==> config.mk <==
export PLATFORM = asap7
export DESIGN_NAME = booth_r4_controller
export DESIGN_NICKNAME = d
export VERILOG_FILES = /design/src/rtl/booth_r4_controller.sv
export SDC_FILE = /design/constraint.sdc
export NUM_CORES = 1
export LEC_CHECK = 0
export BUFFER_PORTS_ARGS = -buffer_cell BUFx2_ASAP7_75t_R
export CAP_MARGIN = 10
export CORE_AREA = 1 1 5.1 5.3
export CORNER = TC
export DETAILED_ROUTE_END_ITERATION = 10
export DIE_AREA = 0 0 6.1 6.3
export GPL_ROUTABILITY_DRIVEN = 0
export PLACE_DENSITY = 0.72
export SYNTH_ARGS = -nofsm -noshare
export SYNTH_HDL_FRONTEND = slang
export SYNTH_SLANG_ARGS = --single-unit
==> constraint.sdc <==
# times in ps, capacitances in fF
create_clock -name clk -period 183 [get_ports clk]
set_input_delay 9.15 -clock clk [delete_from_list [all_inputs] [get_ports clk]]
set_output_delay 9.15 -clock clk [all_outputs]
set_load 1 [all_outputs]
==> src/rtl/booth_r4_controller.sv <==
// booth_r4_controller: sequencing FSM for a radix-4 Booth sum-and-shift multiplier
module booth_r4_controller #(
  parameter int size = 8,
  parameter int CW = $clog2(size/2)+1
) (
  input  logic          clk,
  input  logic          reset,
  input  logic          start,
  input  logic [2:0]    booth_bits,
  output logic          load_operands,
  output logic          adder_enable,
  output logic [1:0]    operational_mode,
  output logic          load_hi,
  output logic          shift,
  output logic          busy,
  output logic          done,
  output logic [CW-1:0] count
);
  typedef enum logic [2:0] {IDLE, LOAD, EVAL, SHIFT, DONE} state_t;
  state_t state, next;
  logic last, eval, active;
  assign last = count == CW'(size/2-1);
  assign eval = state == EVAL;
  assign active = eval && booth_bits != 3'b000 && booth_bits != 3'b111;
  always_ff @(posedge clk)
    if (!reset) begin
      state <= IDLE;
      count <= '0;
    end else begin
      state <= next;
      count <= state == LOAD ? '0 : state == SHIFT ? count + CW'(1) : count;
    end
  always_comb begin
    next = state == IDLE ? (start ? LOAD : IDLE) :
           state == LOAD ? EVAL :
           state == EVAL ? SHIFT :
           state == SHIFT ? (last ? DONE : EVAL) : IDLE;
    load_operands = state == LOAD;
    adder_enable = active;
    load_hi = active;
    operational_mode = eval ? {booth_bits == 3'b011 || booth_bits == 3'b100,
                               booth_bits[2] && booth_bits != 3'b111} : 2'b00;
    shift = state == SHIFT;
    busy = state == LOAD || state == EVAL || state == SHIFT;
    done = state == DONE;
  end
endmodule

[Yosys cells after proc, flatten, opt, wreduce, memory -nomap -nowiden]
Cells that the tools add are included.
Storage, ports and cells
  output and inout port bits: 11
  input port bits: 6
  logic and storage cells: 28
  bits in registers: 6
Cells by class
  reduce and logical (&&, ||, !) cells: 9
  bitwise logic cells: 1
  eq/ne operators: 8
  multiplexer cells: 7
  add/subtract/negate cells: 1
Operators with widths (count)
  $mux 3: 5
  $eq 3x2->1 const B: 4
  $eq 3x3->1 const B: 2
  $add 3x1->3 const B: 1
  $eq 3x1->1 const B: 1
  $logic_and 1x1->1: 3
  $logic_not 3->1: 1
  $logic_or 1x1->1: 3
  $ne 3x3->1 const B: 1
  $reduce_bool 3->1: 1
  $mux 2: 1
  $reduce_or 2->1: 1
  $mux 1: 1
  $not 1->1: 1

[Longest topological paths before layout]
Gate-level depths: netlist of the first run.
  depth after elaboration: 6
  mapped depth: 5
  gate-level depth less buffers: 3

[Least setup slack after synthesis of the first run]
Ideal clock, no wire load.
  path kind: reg2out
  start: reg state[2]
  end: out load_hi
  arrival: 176.1 ps
  data required time: 173.8 ps
  cell stages (with the launch flop): 5
  path buffers: 2
  slack: -2.3 ps
  path through: DFFHQNx1 > BUFx2 > AND3x1 > OA211x2 > BUFx2
On the way
  cells in the longest elaborated chain, start to end: 3
Ends and longest elaborated chain
  start: declaration: RTL line 20  | state_t state, next;
  start signal: assignment: RTL line 30  | state <= next;
  $eq 3x2->1: RTL line 23  | assign eval = state == EVAL;
  $logic_and 1x1->1 (2 in series): RTL line 24  | assign active = eval && booth_bits != 3'b000 && booth_bits != 3'b111;
  end: declaration: RTL line 13  | output logic load_hi,
Every way passes these cells.

[Final worst setup path of the first run]
  start: reg state[1]
  end: out adder_enable
On the way
  cells in the longest elaborated chain, start to end: 3
Ends and longest elaborated chain
  $eq 3x2->1: RTL line 23
  $logic_and 1x1->1 (2 in series): RTL line 24
  end: declaration: RTL line 11  | output logic adder_enable,
Every way passes these cells.

==> run metrics, run 1 <==
share of cells above drive strength 1 between 60% and 70%; critical path buffer and inverter count 2; fin crit period 207 ps; CP Data Required Time approximately 170 ps; status finished, violations left; M2 wire length ~50 um; unrepaired setup endpoints after global routing yes; Worst-Margin Slew 60.6 ps; critical path endpoint category output port; CTS Buf Count 3; first-pass detailed-route iteration total 1; largest net degree at the start of global routing 7; Mapped Nets 54; M4 routed WL 10 um; Boundary Pins 17; top routing layer in use M5; Final Skew between 1.5 and 2 ps; die area 38.4 sq um; Via density approximately 5; # fillers just over 80; die width between 6 and 7 um; CTS root buf BUFx2; WL final about 130 um; first-pass GRT wire length between 200 and 250 um; number of distinct library cells after synthesis 19; Synth Register Bits 6; crit path kind flip-flop to output port; nets just over 80; Logic pwr share a little under a third; Num Clock Sinks 6; DP HPWL slightly below 100 um; DIE HEIGHT ~6.3 um; Post-Syn Area per Cell between 0.1 and 0.15 sq um; Reg power frac approximately two fifths; Syn Inst Count 48; Critical Path Source Type flip-flop; critical-path cell list INVx3 -> AND3x4 -> OA211x2 -> BUFx3; worst hold path type primary input to flip-flop; failing checks negative setup slack; Critical Path AT between 150 and 200 ps; clock insertion delay at the later pin of the skew report 36 ps; drt wl/cell approximately 1.3 um; clock share of power between 20% and 30%; Peak VDD IR between 3000 and 4000 uV; post-layout worst setup margin -24.2 ps; GR Util All Layers about 4.6%; GR Overflow Total 0; Hold WS 12.9 ps; clock tree buffer depth 2; Seq/Total Area, Yosys a little under a third; Largest stage delay, worst path around 65 ps; max cap viols 0; CTS tree done; CORE AREA about 16 sq um; Pwr Total between 0.0001 and 0.00015 W; net switching power around 0.000030 W; Crit Path Max Fanout 3; CTS H-tree depth 1; M3 wire len ~68 um; Starting Density a little over a third; crit path max-delay cell type DFFHQNx1; Clock transition at path regs approximately 14 ps; Iter 0 DRT Violations 0; PortBufs 16; Fin. Hold Viols 0; DR DRC count 0; crit share post-route 113%; sw frac between 20 and 30%; Post-Synthesis Cell Area 5.82 sq um; Final ANT Viol Nets 0; f_max 4.83 GHz; Cell Rows 15; DR vias around 540; Util after Layout 57.1%; crit-path leading delay family flip-flops; Slew headroom approximately 80%; final setup vio count 10; vias in the first global route 534; area grow syn2layout 60.9%; max-slew violations 0; leakage roughly 9.1 nW; Pwr Density approximately 11,000 mW/mm^2; Yosys warnings 1; ant diodes 0; Cell Int Power ~0.000076 W
## power groups by stage
stage          clock (W)  sequential, W  combinational (W)
4_1_cts        0.0000309      0.0000425          0.0000312
6_report       0.0000314      0.0000424          0.0000325
3_3_place_gp           0      0.0000441          0.0000229
3_5_place_dp           0      0.0000442          0.0000230
5_1_grt        0.0000327      0.0000424          0.0000338
2_1_floorplan          0      0.0000426          0.0000159
## cells in the mapped netlist
cell	instances	area share (%)
OA21x2	3	5.3
AND3x1	5	7.5
AO31x2	2	8.0
AND2x2	1	1.5
NOR3x1	2	5.5
NOR2x1	3	4.5
AND5x1	1	2.0
INVx1	6	4.5
NAND2x1	3	4.5
BUFx2	2	2.5
BUFx3	1	1.5
AND3x2	2	3.5
AND4x1	1	1.8
DFFHQNx1	6	30
INVx3	1	1.3
BUFx6f	1	2.5
OR3x1	4	6.0
OA211x2	2	4.0
OR4x1	2	3.5
## final cells by class
class,count,area (sq um),area share (%)
Sequential cell,6,1.75,18.7
Timing Repair Buffer,28,2.51,26.8
Inverter,7,0.350,3.74
Clock buffer,3,0.219,2.34
Multi-Input combinational cell,31,3.66,39.1
Tap cell,30,0.875,9.35
## path summary, 6_finish.rpt
check / startpoint / endpoint / slack (ps) / cells past startpoint
worst max-delay path: state[1] / adder_enable / -24 / 4
worst min-delay path: reset / state[1] / 13 / 3
worst max register to register: state[1] / count[2] / -8 / 6
worst min register to register: count[2] / state[2] / 66 / 1
## sequential cells by signal, summed over array words and instances, names as in the netlist
| signal | count |
|---|---|
| state | 3 |
| count | 3 |
## cells by family after synthesis
| logic type | Yosys count | synth area share, % |
|---|---|---|
| and+or+nand+nor | 24 | 40.4 |
| buffers and inverters | 11 | 12.3 |
| AOI/OAI and AO/OA | 7 | 17.3 |
| DFF | 6 | 30.1 |
## layer usage
layer | GRT usage (%) | vias to the layer above
M4 | 2.41 | 14
M6 | 0 | 0
M5 | 1.31 | 0
M2 | 9.85 | 274
M1 | - | 219
M7 | 0 | -
M3 | 8.95 | 30
## cells in the final DEF (no fill, tap or decap), types with 2 or more instances in the layout
master and count:
OR3x1 4, AO31x2 2, NAND2x1 2, DFFHQNx1 6, OR4x1 2, AND3x1 4
INVx1 5, OA211x2 2, NOR2x1 3, OA21x2 3, AND3x2 2, BUFx2 13
BUFx3 14, BUFx6f 3
## repair_timing
action | CTS | global route
setup endpoints to repair | 7 | 11
hold endpoints to repair | 2 | 0
gates resized for setup | 13 | 3
hold buffers | 2 | 0
setup buffers | 5 | 2
pin swaps | 3 | 3
## worst register-to-register path, delay by kind of cell (launching register included)
family | cells | stage delay, ps
buffers and inverters | 4 | 67
AO/OA/AOI/OAI | 1 | 21
AND/OR/NAND/NOR | 1 | 27
flip-flops | 1 | 64
## stage by stage
| step | TNS, ps | instances | instance area [sq um] | worst slack (ps) |
|---|---|---|---|---|
| 6_report | -119 | 105 | 9.36 | -24.2 |
| 3_5_place_dp | 0 | 94 | 7.95 | 0.516 |
| 2_1_floorplan | 0 | 48 | 5.83 | 3.65 |
| 4_1_cts | -89.8 | 104 | 9.23 | -24.4 |
| 5_1_grt | -164 | 105 | 9.36 | -28.6 |
| 3_3_place_gp | 0 | 94 | 7.95 | 4.77 |
Power figures use the tool's default switching activity.
==> inputs of run 2 (changes only) <==
--- a/config.mk
+++ b/config.mk
@@ -5,14 +5,14 @@
 export SDC_FILE = /design/constraint.sdc
 export NUM_CORES = 1
 export LEC_CHECK = 0
-export BUFFER_PORTS_ARGS = -buffer_cell BUFx2_ASAP7_75t_R
 export CAP_MARGIN = 10
 export CORE_AREA = 1 1 5.1 5.3
 export CORNER = TC
 export DETAILED_ROUTE_END_ITERATION = 10
 export DIE_AREA = 0 0 6.1 6.3
+export DONT_BUFFER_PORTS = 1
 export GPL_ROUTABILITY_DRIVEN = 0
-export PLACE_DENSITY = 0.72
+export PLACE_DENSITY = 0.62
 export SYNTH_ARGS = -nofsm -noshare
 export SYNTH_HDL_FRONTEND = slang
 export SYNTH_SLANG_ARGS = --single-unit
==> constraint.sdc (replaced) <==
# times in ps, capacitances in fF
create_clock -name clk -period 180 [get_ports clk]
set_input_delay 9 -clock clk [delete_from_list [all_inputs] [get_ports clk]]
set_output_delay 9 -clock clk [all_outputs]
set_load 1 [all_outputs]
==> run 2 against run 1 <==
- the flow still finishes with violations (negative setup slack)
- clock power increased by 2%
- largest cell class unchanged
- sequential share of layout area up 3.6 points
- utilization decreased by 8.8 points
- global-route usage shrank 0.27 points
- non-clock buffer count decreased by 13
- count of clock-buffer cells in the layout did not move
- critical path type unchanged
- sequential power grew 2%
- combinational power shrank 29%
- sequential cell count unchanged
- via count decreased by 5.6%
==> run metrics, run 2 (synthesized netlist as in run 1, its figures left out) <==
nets 70 (-16%); net switching power 0.0000270 W (-9.8%); top flop regs count (3), state (3); sink of the worst hold path state[1]; unrepaired setup endpoints after global routing yes; Peak VDD IR 1900 uV (-37%); multi-input logic area 3.35 sq um (-8.4%); critical path buffer and inverter count 1 (-1); sw frac 27.5% (-0.63 points); crit path max-delay cell type DFFHQNx1; final setup vio count 7 (-3); Final Skew 1.80 ps (-0.00238 ps); final instance area 7.92 sq um (-15%); Util after Layout 48.3% (-8.8 points); status finished, violations left; f_max 5.10 GHz; DP HPWL 98.3 um (-1.2%); DR vias 507 (-5.6%); WL final 126 um (-6.0%); sequential cell area 1.76 sq um (+0.83%); crit share post-route 109%; GR Util All Layers 4.33% (-0.27 points); Crit Path Max Fanout 6 (+3); Critical Path Source Type flip-flop; most frequent cells in the layout 9 x BUFx3, 7 x BUFx2, 6 x INVx1; worst hold stages 3 (unchanged); clock share of power 32.5% (+3.0 points); CP Data Required Time 171 ps (-3 ps); CORE AREA 16.4 sq um (unchanged); worst hold path type primary input to flip-flop; M4 routed WL 15 um (+50%); ant diodes 0 (unchanged); Cell Rows 15 (unchanged); M3 wire len 56 um (-18%); GR Overflow Total 0 (unchanged); DR DRC count 0 (unchanged); DP Area 7.01 sq um (-12%); crit-path leading delay family flip-flops; Reg power frac 43.9% (+4.0 points); Num Clock Sinks 6 (unchanged); Largest stage delay, worst path 58 ps (-8 ps); CTS H-tree depth 1 (unchanged); PortBufs 0 (-16); Clock transition at path regs 14 ps (about the same); Boundary Pins 17 (unchanged); Slew headroom 88.1% (+7.0 points); area grow syn2layout 36.1%; Iter 0 DRT Violations 7 (+7); critical-path cell list BUFx3 -> AND3x1 -> OA211x2; Critical Path Start state[0]; Final ANT Viol Nets 0 (unchanged); M2 wire length 41 um (-18%); reg-to-reg endpoint count[0]; first-pass GRT wire length 205 um (-10%); CTS Buf Count 3 (unchanged); Pwr Density 12,400 mW/mm^2 (+9.1%); die width 6.10 um (unchanged); post-layout worst setup margin -16.2 ps (+8.10 ps); FF-to-FF Start state[1]; Logic pwr share 23.5% (-7.1 points); # fillers 95 (+14%); max cap viols 0 (unchanged); clock insertion delay at the later pin of the skew report 37 ps (about the same); Worst-Margin Slew 38.2 ps (-22.4 ps); die area 38.4 sq um (unchanged); hold path startpoint reset; Fin. Hold Viols 0 (unchanged); largest net degree at the start of global routing 7 (unchanged); crit path kind flip-flop to output port; Pwr Total 0.0000981 W (-7.7%); DIE HEIGHT 6.30 um (unchanged); first-pass detailed-route iteration total 2 (+1); Critical Path AT 187 ps (-11 ps); Starting Density 35.5% (unchanged); max-slew violations 0 (unchanged); critical path endpoint category output port; commonest non-fill, non-tap cell in the layout BUFx3; failing checks negative setup slack; Cell Int Power 0.0000711 W (-6.9%); drt wl/cell 1.37 um (+7.3%); clock tree buffer depth 2 (unchanged); CTS tree done; Worst R2R Setup Slack -2 ps (+6 ps); fin crit period 196 ps; R2R depth 4 (-2); leakage 7.15 nW (-22%); vias in the first global route 502 (-6.0%); share of cells above drive strength 1 48.4% (-13 points); CTS root buf BUFx2; Via density 5.51 (+7.8%)
-- run 2: what timing repair did --
action | in CTS | in global routing
gates cloned | 0 | 0
hold buffers | 4 | 0
endpoints found under the hold margin | 5 | 0
pin swaps | 2 | 0
endpoints found under the setup margin | 6 | 8
resized for setup | 4 | 0
setup buffers | 3 | 0
-- run 2: cell type report --
cell class                 instances  area share, %
inverter                           7           4.24
timing repair buffer              15           17.3
clock buffer                       3           2.76
multi-input combinational         31           42.4
sequential                         6           22.3
tap                               30           11.0
-- run 2: how the worst max path moves through the flow --
stage | end | slack (ps) | depth (start not counted)
6_report | load_hi | -16 | 3
5_1_grt | adder_enable | -21 | 3
4_1_cts | load_hi | -15 | 3
3_5_place_dp | count[0] | 5 | 3
3_3_place_gp | count[0] | 5 | 3
2_1_floorplan | load_hi | 0.8 | 4
-- run 2: stage by stage --
stage          worst slack (ps)  cells  TNS, ps  hold slack, ps
4_1_cts                   -15.0     92    -64.5            10.9
5_1_grt                   -20.6     92     -105            10.8
3_5_place_dp               5.30     82        0            12.7
6_report                  -16.2     92    -72.3            10.6
3_3_place_gp               4.51     82        0            12.3
2_1_floorplan             0.796     48        0            11.8
-- run 2: worst register-to-register path, stage delays in order (launching register included) --
cell	delay, ps
DFFHQNx2	68
BUFx6f	26
BUFx6f	18
OR4x1	31
OA211x2	35
-- run 2: per-layer routing --
| metal | vias up | part of all wire [%] | GRT usage, % |
|---|---|---|---|
| M1 | 194 | - | - |
| M2 | 257 | 33 | 8.02 |
| M3 | 40 | 44 | 7.73 |
| M4 | 16 | 12 | 1.61 |
| M5 | 0 | 10 | 4.13 |
| M6 | 0 | 0 | 0 |
| M7 | - | 0 | 0 |
-- run 2: power by group through the flow --
stage                     sequential [W]  clock [W]  combinational, W
after global placement         0.0000444          0         0.0000175
final                          0.0000431  0.0000319         0.0000231
after global routing           0.0000431  0.0000332         0.0000240
after detailed placement       0.0000445          0         0.0000175
after CTS                      0.0000431  0.0000314         0.0000230
after floorplan                0.0000433          0         0.0000161
==> inputs of run 3 (changes only) <==
--- a/config.mk
+++ b/config.mk
@@ -13,6 +13,7 @@
 export DONT_BUFFER_PORTS = 1
 export GPL_ROUTABILITY_DRIVEN = 0
 export PLACE_DENSITY = 0.62
+export SETUP_SLACK_MARGIN = 30.0
 export SYNTH_ARGS = -nofsm -noshare
 export SYNTH_HDL_FRONTEND = slang
 export SYNTH_SLANG_ARGS = --single-unit
==> constraint.sdc (replaced) <==
# times in ps, capacitances in fF
create_clock -name clk -period 180 [get_ports clk]
set_input_delay 9 -clock clk [delete_from_list [all_inputs] [get_ports clk]]
set_output_delay 9 -clock clk [all_outputs]
set_load 2 [all_outputs]
==> run 3 against run 2 <==
- the run still ends with negative setup slack unresolved
- sequential power fell by 0.9%
- total power increased by 5.5%
- clock skew up 0.15 ps
- clock power down 4%
- largest cell class unchanged
==> run metrics, run 3 (synthesized netlist as in run 1, its figures left out) <==
DR vias 488 (-3.7%); Final Skew 1.95 ps (+0.151 ps); Peak VDD IR 3220 uV (+70%); GR Overflow Total 0 (unchanged); drt wl/cell 1.33 um (-3.2%); Critical Path Source Type flip-flop; crit share post-route 109% (-0.26 points); WL final 126 um (unchanged); Via density 5.14 (-6.8%); final setup vio count 9 (+2); DP Area 6.97 sq um (-0.62%); Starting Density 35.5% (unchanged); Largest stage delay, worst path 53 ps (-4 ps); commonest non-fill, non-tap cell in the layout BUFx6f; status finished, violations left; vias in the first global route 520 (+3.6%); fin crit period 196 ps (-0.464 ps); Non-Filler Instances 95 (+3.3%); DIE HEIGHT 6.30 um (unchanged); critical path endpoint category output port; largest net degree at the start of global routing 8 (+1); Placed Cells 80 (-2.4%); post-layout worst setup margin -15.7 ps (+0.464 ps); Crit Path Max Fanout 3 (-3); # fillers 91 (-4.2%); Iter 0 DRT Violations 4 (-3); first-pass GRT wire length 227 um (+11%); Slew headroom 86.0% (-2.1 points); die area 38.4 sq um (unchanged); failing checks negative setup slack; crit path max-delay cell type DFFHQNx1; f_max 5.11 GHz (+0.24%); CTS tree done; area grow syn2layout 56.7%; sequential cell area 1.78 sq um (+0.83%); unrepaired setup endpoints after global routing yes; Worst-Margin Slew 44.9 ps (+6.70 ps); Fin. Hold Viols 0 (unchanged); DP Worst Slack 6.39 ps (+1.09 ps); DP HPWL 90.1 um (-8.3%); final instance area 9.11 sq um (+15%); Critical Path AT 187 ps (about the same); crit path kind flip-flop to output port; Boundary Pins 17 (unchanged); Util after Layout 55.6% (+7.3 points); leakage 9.38 nW (+31%); critical-path cell list BUFx6f -> INVx5 -> AND3x4 -> OA211x2; clock insertion delay at the later pin of the skew report 36 ps (about the same); CTS H-tree depth 1 (unchanged); Final ANT Viol Nets 0 (unchanged); first-pass detailed-route iteration total 3 (+1); worst hold path type primary input to flip-flop; CTS Buf Count 3 (unchanged); top flop regs count (3), state (3); DR DRC count 0 (unchanged); GR Util All Layers 4.70% (+0.37 points); ant diodes 0 (unchanged); nets 73 (+4.3%); CTS root buf BUFx2; PortBufs 0 (unchanged); Num Clock Sinks 6 (unchanged); CORE AREA 16.4 sq um (unchanged); max cap viols 0 (unchanged); clock tree buffer depth 2 (unchanged); max-slew violations 0 (unchanged); Cell Rows 15 (unchanged); share of cells above drive strength 1 60.0% (+12 points); Pwr Density 11,400 mW/mm^2 (-8.3%); CP Data Required Time 171 ps (about the same); multi-input logic area 3.88 sq um (+16%); die width 6.10 um (unchanged); most frequent cells in the layout 8 x BUFx6f, 7 x BUFx2, 6 x BUFx3; Clock transition at path regs 13 ps (about the same)
## run 3: cell types whose count changed in the layout (fill, tap and decap cells not counted), sizes merged
cell  before  now
BUF       18   21
## run 3: final timing paths
| check | start | end | slack, ps | depth (start not counted) |
|---|---|---|---|---|
| max | state[1] | load_hi | -16 | 4 |
| min | start | state[0] | 13 | 3 |
| max reg2reg | state[0] | count[2] | -13 | 5 |
| min reg2reg | count[2] | state[2] | 69 | 1 |
## run 3: per-stage QoR
stage / TNS [ps] / total power [W] / hold slack [ps]
global placement: 0 / 0.0000629 / 13.4
global route: -134 / 0.000106 / 14.1
CTS: -91.7 / 0.000103 / 13.2
floorplan: 0 / 0.0000617 / 13.1
finish: -78.3 / 0.000103 / 13.4
detailed placement: 0 / 0.0000630 / 14.4
## run 3: cell type report
type	instances	share of cell area, %
clock buffers	3	2.40
inverters	7	4.16
multi-input cells	31	42.6
flip-flops and latches	6	19.5
well taps	30	9.60
repair buffers	18	21.8
## run 3: per-layer routing
layer  vias up  track usage (%)  wire [um]
M5           0             1.52          7
M7           -                0          0
M4          11             3.33         12
M1         199                -          -
M3          32             9.36         62
M6           0                0          0
M2         246             8.85         43
## run 3: repair_timing
| action | 4_1_cts | 5_1_grt |
|---|---|---|
| setup endpoints to repair | 14 | 16 |
| gates resized for setup | 18 | 2 |
| pin swaps | 1 | 3 |
| hold buffers | 4 | 0 |
| endpoints found under the hold margin | 5 | 0 |
| setup buffers | 6 | 2 |
## run 3: where the power goes
part           switching [W]  internal, W  leakage, nW
Clock              0.0000136    0.0000169        0.205
Combinational      0.0000139    0.0000164         7.74
Sequential        0.00000107    0.0000416         1.44
Total              0.0000286    0.0000748         9.38
## run 3: critical path: cells and delay by family (launching register included)
kind	cells	cell delay [ps]
compound gates	1	44
buf+inv	2	27
flops	1	53
simple gates	1	25
